**config.mk**
```make
export PLATFORM = ihp-sg13g2
export DESIGN_NAME = matrix_host_master
export DESIGN_NICKNAME = d
export VERILOG_FILES = /design/src/rtl/matrix_host_master.sv
export SDC_FILE = /design/constraint.sdc
export NUM_CORES = 1
export LEC_CHECK = 0
export ABC_AREA = 1
export BUFFER_PORTS_ARGS = -buffer_cell sg13g2_buf_2
export CORE_UTILIZATION = 35
export DETAILED_ROUTE_END_ITERATION = 12
export PLACE_DENSITY = 0.62
export SLEW_MARGIN = 0
export SYNTH_ARGS = -nofsm -noshare
export SYNTH_HDL_FRONTEND = slang
export SYNTH_SLANG_ARGS = --single-unit
```
**constraint.sdc**
```tcl
create_clock -name clk -period 1.45 [get_ports clk]
set_input_delay 0.0725 -clock clk [delete_from_list [all_inputs] [get_ports clk]]
set_output_delay 0.0725 -clock clk [all_outputs]
set_load 0.01 [all_outputs]
```
**src/rtl/matrix_host_master.sv**
```systemverilog
// matrix_host_master: bus initiator for the matrix accelerator slave port.
//
// Per command it loads N operand pairs from an external operand RAM, writes each
// to the accelerator, starts the operation, waits for m_interrupt (bounded by
// TIMEOUT), reads R result registers into a result sink, then clears the
// accelerator.
//
// Ports:
//   clk, reset            clock and asynchronous active-high reset
//   start                 one-cycle command pulse, honoured only while idle
//   op_count, res_count   operand pairs / results for the command (clamped to 8)
//   op_addr, op_rdata     operand RAM read port (data one cycle after address)
//   S_sel, S_wr,
//   S_address, S_din      slave bus request, one clock per bus cycle
//   S_dout                slave read data, one cycle after a read cycle
//   m_interrupt           operation-complete level from the accelerator
//   res_we, res_addr,
//   res_data              result sink write port
//   busy, done, err       status: active, end-of-command pulse, sticky timeout

module matrix_host_master #(
    parameter logic [7:0]  ADDR_MULTIPLIER   = 8'h00,
    parameter logic [7:0]  ADDR_MULTIPLICAND = 8'h01,
    parameter logic [7:0]  ADDR_START        = 8'h02,
    parameter logic [7:0]  ADDR_CLEAR        = 8'h03,
    parameter logic [7:0]  ADDR_RESULT_BASE  = 8'h10,
    parameter int unsigned TIMEOUT           = 1024
) (
    input  logic        clk,
    input  logic        reset,
    input  logic        start,
    input  logic [3:0]  op_count,
    input  logic [3:0]  res_count,
    output logic [3:0]  op_addr,
    input  logic [31:0] op_rdata,
    output logic        S_sel,
    output logic        S_wr,
    output logic [7:0]  S_address,
    output logic [31:0] S_din,
    input  logic [31:0] S_dout,
    input  logic        m_interrupt,
    output logic        res_we,
    output logic [2:0]  res_addr,
    output logic [31:0] res_data,
    output logic        busy,
    output logic        done,
    output logic        err
);

    localparam int unsigned TmoW = (TIMEOUT > 2) ? $clog2(TIMEOUT) : 1;

    typedef enum logic [3:0] {
        StIdle,
        StRdMr,
        StWrMr,
        StRdMd,
        StWrMd,
        StStart,
        StWaitIrq,
        StReadReq,
        StReadCap,
        StClear,
        StDone
    } state_e;

    state_e            state_q;
    logic [3:0]        n_q;
    logic [3:0]        r_q;
    logic [3:0]        k_q;
    logic [3:0]        i_q;
    logic [TmoW-1:0]   tmo_q;
    logic [31:0]       din_q;
    // Operand write cycles forward RAM data directly: it only becomes valid in
    // the write cycle itself, so it cannot be registered on entry.
    logic              din_ram_q;

    logic [3:0]        n_clamp;
    logic [3:0]        r_clamp;

    assign n_clamp  = (op_count  > 4'd8) ? 4'd8 : op_count;
    assign r_clamp  = (res_count > 4'd8) ? 4'd8 : res_count;

    assign S_din    = din_ram_q ? op_rdata : din_q;
    // Slave read data is valid exactly in the capture cycle.
    assign res_data = res_we ? S_dout : '0;

    // Outputs for each state are registered on the transition into that state.
    always_ff @(posedge clk or posedge reset) begin
        if (reset) begin
            state_q   <= StIdle;
            n_q       <= '0;
            r_q       <= '0;
            k_q       <= '0;
            i_q       <= '0;
            tmo_q     <= '0;
            din_q     <= '0;
            din_ram_q <= 1'b0;
            op_addr   <= '0;
            S_sel     <= 1'b0;
            S_wr      <= 1'b0;
            S_address <= '0;
            res_we    <= 1'b0;
            res_addr  <= '0;
            busy      <= 1'b0;
            done      <= 1'b0;
            err       <= 1'b0;
        end else begin
            S_sel     <= 1'b0;
            S_wr      <= 1'b0;
            S_address <= '0;
            din_q     <= '0;
            din_ram_q <= 1'b0;
            res_we    <= 1'b0;
            done      <= 1'b0;

            unique case (state_q)
                StIdle: begin
                    if (start) begin
                        n_q  <= n_clamp;
                        r_q  <= r_clamp;
                        err  <= 1'b0;
                        k_q  <= '0;
                        busy <= 1'b1;
                        if (n_clamp == 4'd0) begin
                            state_q   <= StStart;
                            S_sel     <= 1'b1;
                            S_wr      <= 1'b1;
                            S_address <= ADDR_START;
                            din_q     <= 32'h1;
                        end else begin
                            state_q <= StRdMr;
                            op_addr <= '0;
                        end
                    end
                end

                StRdMr: begin
                    state_q   <= StWrMr;
                    S_sel     <= 1'b1;
                    S_wr      <= 1'b1;
                    S_address <= ADDR_MULTIPLIER;
                    din_ram_q <= 1'b1;
                end

                StWrMr: begin
                    state_q <= StRdMd;
                    op_addr <= {k_q[2:0], 1'b1};
                end

                StRdMd: begin
                    state_q   <= StWrMd;
                    S_sel     <= 1'b1;
                    S_wr      <= 1'b1;
                    S_address <= ADDR_MULTIPLICAND;
                    din_ram_q <= 1'b1;
                end

                StWrMd: begin
                    k_q <= k_q + 4'd1;
                    if (k_q + 4'd1 == n_q) begin
                        state_q   <= StStart;
                        S_sel     <= 1'b1;
                        S_wr      <= 1'b1;
                        S_address <= ADDR_START;
                        din_q     <= 32'h1;
                    end else begin
                        state_q <= StRdMr;
                        op_addr <= {k_q[2:0] + 3'd1, 1'b0};
                    end
                end

                StStart: begin
                    state_q <= StWaitIrq;
                    tmo_q   <= '0;
                end

                StWaitIrq: begin
                    if (m_interrupt) begin
                        i_q <= '0;
                        if (r_q == 4'd0) begin
                            state_q   <= StClear;
                            S_sel     <= 1'b1;
                            S_wr      <= 1'b1;
                            S_address <= ADDR_CLEAR;
                            din_q     <= 32'h1;
                        end else begin
                            state_q   <= StReadReq;
                            S_sel     <= 1'b1;
                            S_address <= ADDR_RESULT_BASE;
                        end
                    end else if (tmo_q == TmoW'(TIMEOUT - 1)) begin
                        // Give up on the interrupt: flag it and skip readback.
                        err       <= 1'b1;
                        state_q   <= StClear;
                        S_sel     <= 1'b1;
                        S_wr      <= 1'b1;
                        S_address <= ADDR_CLEAR;
                        din_q     <= 32'h1;
                    end else begin
                        tmo_q <= tmo_q + TmoW'(1);
                    end
                end

                StReadReq: begin
                    state_q  <= StReadCap;
                    res_we   <= 1'b1;
                    res_addr <= i_q[2:0];
                end

                StReadCap: begin
                    i_q <= i_q + 4'd1;
                    if (i_q + 4'd1 == r_q) begin
                        state_q   <= StClear;
                        S_sel     <= 1'b1;
                        S_wr      <= 1'b1;
                        S_address <= ADDR_CLEAR;
                        din_q     <= 32'h1;
                    end else begin
                        state_q   <= StReadReq;
                        S_sel     <= 1'b1;
                        S_address <= ADDR_RESULT_BASE + {4'b0000, i_q + 4'd1};
                    end
                end

                StClear: begin
                    state_q <= StDone;
                    done    <= 1'b1;
                end

                StDone: begin
                    state_q <= StIdle;
                    busy    <= 1'b0;
                end

                default: begin
                    state_q <= StIdle;
                    busy    <= 1'b0;
                end
            endcase
        end
    end

endmodule
```
==> results of run 1 <==
area by class of cell:
cell class	count	area [um2]	share of cell area [%]
Sequential cell	50	2450	34.4
Multi-Input combinational cell	246	2120	29.7
Timing Repair Buffer	196	1770	24.8
Inverter	110	604	8.48
Clock buffer	9	131	1.83
Clock inverter	6	32.7	0.458
Tie cell	3	21.8	0.306
layout by cell type (no fill, tap or decap):
cell and instances:
nor3_1 11, nor3_2 4, nor4_1 1, xor2_1 4
nor2_1 27, dfrbpq_1 49, o21ai_1 29, buf_4 9
nand2b_1 3, mux2_1 1, inv_4 1, a21oi_1 15
a22oi_1 3, nand2_1 108, nor2_2 1, inv_1 115
buf_1 27, and2_1 2, dfrbpq_2 1, nand4_1 5
buf_2 164, nand3_1 20, nand2_2 3, dlygate4sd3_1 5
tielo 3, xnor2_1 9
worst min path at each step:
stage                 start     end  slack (ns)  depth (start not counted)
2_1_floorplan   op_count[0]  n_q[0]        0.18                          2
3_3_place_gp   res_count[1]  r_q[1]        0.25                          3
3_5_place_dp   res_count[1]  r_q[1]        0.25                          3
4_1_cts         op_count[2]  n_q[2]      0.0006                          3
5_1_grt         op_count[0]  n_q[0]       0.007                          3
6_report        op_count[0]  n_q[0]        0.02                          3
through the flow:
stage | setup WS [ns] | hold slack [ns] | cells | TNS (ns)
finish | 0.155 | 0.0221 | 620 | 0
global placement | 0.179 | 0.247 | 598 | 0
global route | -0.000852 | 0.00711 | 620 | -0.00129
floorplan | 0.173 | 0.178 | 422 | 0
CTS | 0.130 | 0.000575 | 614 | 0
detailed placement | 0.152 | 0.250 | 598 | 0
cells in the mapped netlist (4+ instances only):
cell	number
a21oi_1	15
nor3_1	12
nand3_1	20
nor2_1	27
xor2_1	4
nand4_1	5
buf_1	12
dfrbpq_1	50
nand2_1	108
o21ai_1	29
xnor2_1	9
inv_1	109
tightest hold or removal path: cells and delay by family:
family          cells  cell delay [ns]
simple gates        1             0.05
buf+inv             1             0.06
compound gates      1             0.04
cells by family (layout without fill, tap and decap cells):
group / after synthesis / in the layout
compound gates: 47 / 47
buf+inv: 123 / 321
flops: 50 / 50
mux: 1 / 1
xor+xnor: 13 / 13
simple gates: 185 / 185
other cells: 1 / 3
registers in the layout, indices dropped and copies added, names as in the netlist:
| register | flops |
|---|---|
| S_address | 5 |
| r_q | 4 |
| k_q | 4 |
| i_q | 4 |
| n_q | 4 |
| state_q | 4 |
| res_we | 1 |
| res_addr | 3 |
| op_addr | 4 |
| S_wr | 1 |
| S_sel | 1 |
| busy | 1 |
| din_q | 1 |
| din_ram_q | 1 |
| tmo_q | 10 |
| done | 1 |
| err | 1 |
layer usage:
layer / vias to the layer above / track usage, % / wire length (um)
Metal5: - / 0 / 0
Metal4: 0 / 0.0736 / 252
Metal3: 36 / 11.5 / 6480
Metal2: 1318 / 15.6 / 6290
Metal1: 1690 / - / -
power groups by stage:
| stage | Clock (uW) | Sequential (uW) | Combinational (uW) |
|---|---|---|---|
| final | 539 | 2590 | 1640 |
| after global routing | 614 | 2620 | 1860 |
| after CTS | 558 | 2590 | 1640 |
| after detailed placement | 0 | 2610 | 1640 |
| after global placement | 0 | 2610 | 1620 |
| after floorplan | 0 | 2600 | 977 |
timing repair:
| action | CTS | global route |
|---|---|---|
| gates resized for setup | 0 | 3 |
| hold buffers | 1 | 4 |
| setup buffers | 0 | 2 |
| hold endpoints to repair | 1 | 4 |
| endpoints found under the setup margin | 0 | 13 |
==> impl_metrics.csv, run 1 <==
group,metric,value,unit
floorplan,initial_utilization,35.7,%
final_layout,fill_cells,912,
sta,skew,0.00934,ns
power,seqPwrFrac,54.3,%
worst_setup_path,r2r_cells,9,
min_path,hold_path.class,"input port to register",
final_layout,fin_nets,692,
worst_setup_path,critical_path_buf_inv_count,1,
worst_setup_path,critical_path_class,"register to register",
job,drv_cap,0,
synthesis,synth_area_leader_cell,"dfrbpq_1",
final_layout,design_area,7130,um2
floorplan,io_pins,161,
clock_network,cts_tree,"done",
power,p_leak,0.514,uW
detailed_routing,wl_per_cell,21.0,um
floorplan,dieWidth,158,um
global_route,grt_use_total,6.70,%
sta,fin_crit_sh,89.3,%
global_route,grt_pass1_wl,18.9,mm
worst_setup_path,path_depth,9,
clock_network,numCtsBuffers,9,
synthesis,synthSimpleGateAreaFrac,27.9,%
synthesis,ys_ff_latch,50,
clock_network,clk_latency,0.23,ns
detailed_routing,dr.pass1.iters,4,
worst_setup_path,crit_path_end_kind,"register",
detailed_routing,num_vias,3044,
place,port_buffers,157,
synthesis,synth.area.top_cells,"dfrbpq_1 (46%), nand2_1 (15%), inv_1 (11%)",
global_route,grt_max_degree,9,
sta,min_period,1.29,ns
worst_setup_path,path_common_cell,"nand2_2",
synthesis,seq_area_frac_synth,46.4,%
worst_setup_path,cp_max_fo,7,
worst_setup_path,cp_cell_sequence,"nand2_2 > nor3_2 > nand3_1 > nor3_2 > nand3_1 > nand2_2 > nand2_2 > buf_2 > o21ai_1",
detailed_routing,routed_wl,13.0,mm
sta,maxSlewViolCount,0,
final_layout,areaGrowthSynthToFinish,34.9,%
detailed_routing,drtIter0Drc,97,
place,gp_congestion,0.477,
sta,fmax,0.772,GHz
final_layout,utilization,48.1,%
synthesis,synth_ff_type,"dfrbpq_1",
synthesis,synth.area.mux_share,0.343,%
sta,worstMarginPinSlew,0.268,ns
worst_setup_path,critPathTopFamily,"simple AND/OR/NAND/NOR gates",
worst_setup_path,crit_arrival,1.39,ns
sta,drv_fanout,0,
place,dp_hpwl,11.1,mm
power,p_int,3340,uW
worst_setup_path,cp_slowest_cell,"dfrbpq_1",
clock_network,clockRootBuffer,"buf_4",
worst_setup_path,timing.rr.start,"tmo_q[0]",
status,run_status,"complete, no violations",
worst_setup_path,cp-start-kind,"register",
power,pwr-share-clk,11.3,%
place,placed_area,6850,um2
clock_network,h-tree-depth,3,
synthesis,synth_compound_area_share,8.17,%
final_layout,drive_above_1_share,29.5,%
global_route,antenna_found_initial,0,
worst_setup_path,cp-startpoint,"tmo_q[0]",
power,power_switching,1430,uW
final_layout,antenna_cells,0,
clock_network,path_clk_slew,0.05,ns
power,total_power,4770,uW
sta,hold_viol,0,
floorplan,die_h,158,um
worst_setup_path,cp-endpoint,"tmo_q[4]",
power,netSwitchingFraction,29.9,%
clock_network,cts_sinks,50,
worst_setup_path,critPathRequiredTime,1.55,ns
synthesis,ys_warn_count,1,
worst_setup_path,r2r_slack,0.16,ns
worst_setup_path,crit_path_max_incr_delay,0.25,ns
detailed_routing,drc,0,
clock_network,clockBufferDepth,2,
floorplan,rows,32,
synthesis,synthCells,420,
global_route,grt_pass1_vias,2964,
synthesis,syn_area_per_cell,12.6,um2
global_route,grt.overflow.total,0,
floorplan,die_area,24900,um2
detailed_routing,antenna_left,0,
worst_setup_path,r2r_end,"tmo_q[4]",
power,combPwrFrac,34.4,%
detailed_routing,viasPerCell,4.91,
synthesis,synth_comb_area_leader,"simple AND/OR/NAND/NOR gates",
power,power_density,670,nW/um2
floorplan,tapCellCount,0,
power,ir_worst_vdd,0.0101,V
synthesis,synth-xor-area-share,3.57,%
synthesis,synth.cell_area,5280,um2
synthesis,yosysTopAreaCellShare,46.4,%
floorplan,core,14800,um2
sta,setup_violations,0,
sta,max_slew_margin,89.3,%
synthesis,ys_types,23,
(Power assumes the default switching activity.)
==> run 2, diff against run 1 <==
==> constraint.sdc (replaced) <==
create_clock -name clk -period 1.45 [get_ports clk]
set_input_delay 0.2175 -clock clk [delete_from_list [all_inputs] [get_ports clk]]
set_output_delay 0.2175 -clock clk [all_outputs]
set_load 0.01 [all_outputs]
==> run 2 against run 1 <==
Setup slack worse by 0.022 ns; power is 0.31% higher; largest power group unchanged; clock skew is 0.0023 ns lower; largest cell class unchanged.
==> impl_metrics.csv, run 2 (same netlist as run 1, synthesis figures left out) <==
group,metric,value,unit
power,power_density,678,nW/um2
clock_network,cts_tree,"done",
worst_setup_path,cp_max_fo,8,
worst_setup_path,critical_path_class,"register to register",
final_layout,antenna_cells,0,
place,gp_congestion,0.464,
job,drv_cap,0,
power,p_leak,0.517,uW
worst_setup_path,cp-startpoint,"tmo_q[1]",
final_layout,fill_cells,915,
final_layout,areaGrowthSynthToFinish,33.6,%
clock_network,path_clk_slew,0.05,ns
detailed_routing,viasPerCell,5.02,
floorplan,tapCellCount,0,
worst_setup_path,cp_slowest_cell,"dfrbpq_2",
global_route,antenna_found_initial,0,
worst_setup_path,critical_path_buf_inv_count,1,
final_layout,utilization,47.7,%
detailed_routing,routed_wl,13.0,mm
worst_setup_path,cp_cell_sequence,"nand2_2 > nor3_2 > nand3_1 > nor3_2 > nand3_1 > nand2_2 > nand2_2 > buf_2 > o21ai_1",
floorplan,io_pins,161,
detailed_routing,antenna_left,0,
power,ir_worst_vdd,0.00645,V
floorplan,die_h,158,um
min_path,min_from,"res_count[0]",
sta,drv_fanout,0,
clock_network,h-tree-depth,3,
clock_network,clockRootBuffer,"buf_4",
worst_setup_path,crit_arrival,1.42,ns
min_path,hold_path.class,"input port to register",
final_layout,largest_reg_flops,10,
global_route,grt_max_degree,9,
place,port_buffers,157,
sta,setup_violations,0,
global_route,grt_pass1_vias,3013,
final_layout,final_cell_mix,"buf_2 (162), inv_1 (115), nand2_1 (108)",
global_route,grt_pass1_wl,18.9,mm
final_layout,drive_above_1_share,29.6,%
floorplan,core,14800,um2
worst_setup_path,path_common_cell,"nand2_2",
worst_setup_path,critPathRequiredTime,1.55,ns
detailed_routing,wl_per_cell,21.1,um
sta,tns,0,ns
final_layout,fin_nets,687,
sta,fin_crit_sh,90.8,%
global_route,grt.overflow.total,0,
worst_setup_path,crit_path_end_kind,"register",
status,run_status,"complete, no violations",
place,dp_hpwl,11.2,mm
sta,fmax,0.759,GHz
final_layout,layout_commonest_cell,"buf_2",
detailed_routing,drtIter0Drc,143,
floorplan,dieWidth,158,um
clock_network,numCtsBuffers,9,
worst_setup_path,cp-start-kind,"register",
detailed_routing,num_vias,3086,
worst_setup_path,timing.rr.start,"tmo_q[1]",
final_layout,regMostFlops,"tmo_q",
clock_network,holdBufCountCts,0,
sta,min_period,1.32,ns
floorplan,die_area,24900,um2
sta,worstMarginPinSlew,0.298,ns
clock_network,cts_sinks,50,
floorplan,rows,32,
sta,hold_viol,0,
sta,rsz0062_at_grt,"no",
floorplan,initial_utilization,35.7,%
worst_setup_path,critPathTopFamily,"simple AND/OR/NAND/NOR gates",
sta,max_slew_margin,88.1,%
clock_network,clk_latency,0.23,ns
detailed_routing,dr.pass1.iters,4,
global_route,grt_use_total,6.67,%
sta,maxSlewViolCount,0,
clock_network,clockBufferDepth,2,
worst_setup_path,crit_path_max_incr_delay,0.22,ns
detailed_routing,drc,0,
final_layout,top_regs,"tmo_q (10), S_address (5)",
sta,skew,0.00707,ns
run 2: final timing paths:
check                           depth (start not counted)         end  slack, ns
min in group asynchronous                               2      n_q[3]       0.37
max in group asynchronous                               4      res_we       0.75
worst max register to register                          9    tmo_q[2]       0.13
worst min register to register                          2  op_addr[1]       0.29
worst min-delay path                                    3      r_q[0]       0.16
worst max-delay path                                    9    tmo_q[2]       0.13
run 2: final cells by class:
class | count | area (um2) | area share [%]
Clock buffer | 9 | 131 | 1.85
Clock inverter | 6 | 32.7 | 0.463
Inverter | 110 | 604 | 8.56
Multi-Input combinational cell | 246 | 2120 | 30.0
Sequential cell | 50 | 2450 | 34.7
Tie cell | 3 | 21.8 | 0.309
Timing Repair Buffer | 191 | 1700 | 24.0
run 2: per-stage QoR:
step | total power (uW) | std cells | hold WS (ns) | worst slack (ns) | instance area, um2
after detailed placement | 4260 | 596 | 0.281 | 0.109 | 6850
after global placement | 4220 | 595 | 0.277 | 0.172 | 6840
after CTS | 4800 | 611 | 0.144 | 0.0794 | 7010
final | 4790 | 615 | 0.157 | 0.133 | 7060
after floorplan | 3580 | 422 | 0.268 | 0.150 | 5300
after global routing | 5090 | 615 | 0.131 | 0.0146 | 7060
run 2: worst min-delay path, stage by stage:
cell and delay, ns:
buf_2 0.06, nand3_1 0.04, o21ai_1 0.04
run 2: routing by layer:
metal / vias to the layer above / track usage [%] / routed length (um)
Metal5: - / 0 / 0
Metal4: 0 / 0.129 / 238
Metal1: 1671 / - / -
Metal2: 1364 / 15.6 / 6210
Metal3: 51 / 11.4 / 6550
run 2: power by group:
part           internal [uW]  total [uW]  switching, uW
logic                    682        1660            976
clock network            241         540            298
registers               2410        2590            175
run 2: what timing repair did:
action                     4_1_cts  5_1_grt
resized for setup                0        4
setup endpoints to repair        0       13
setup buffers                    0        4
hold endpoints to repair         0        0
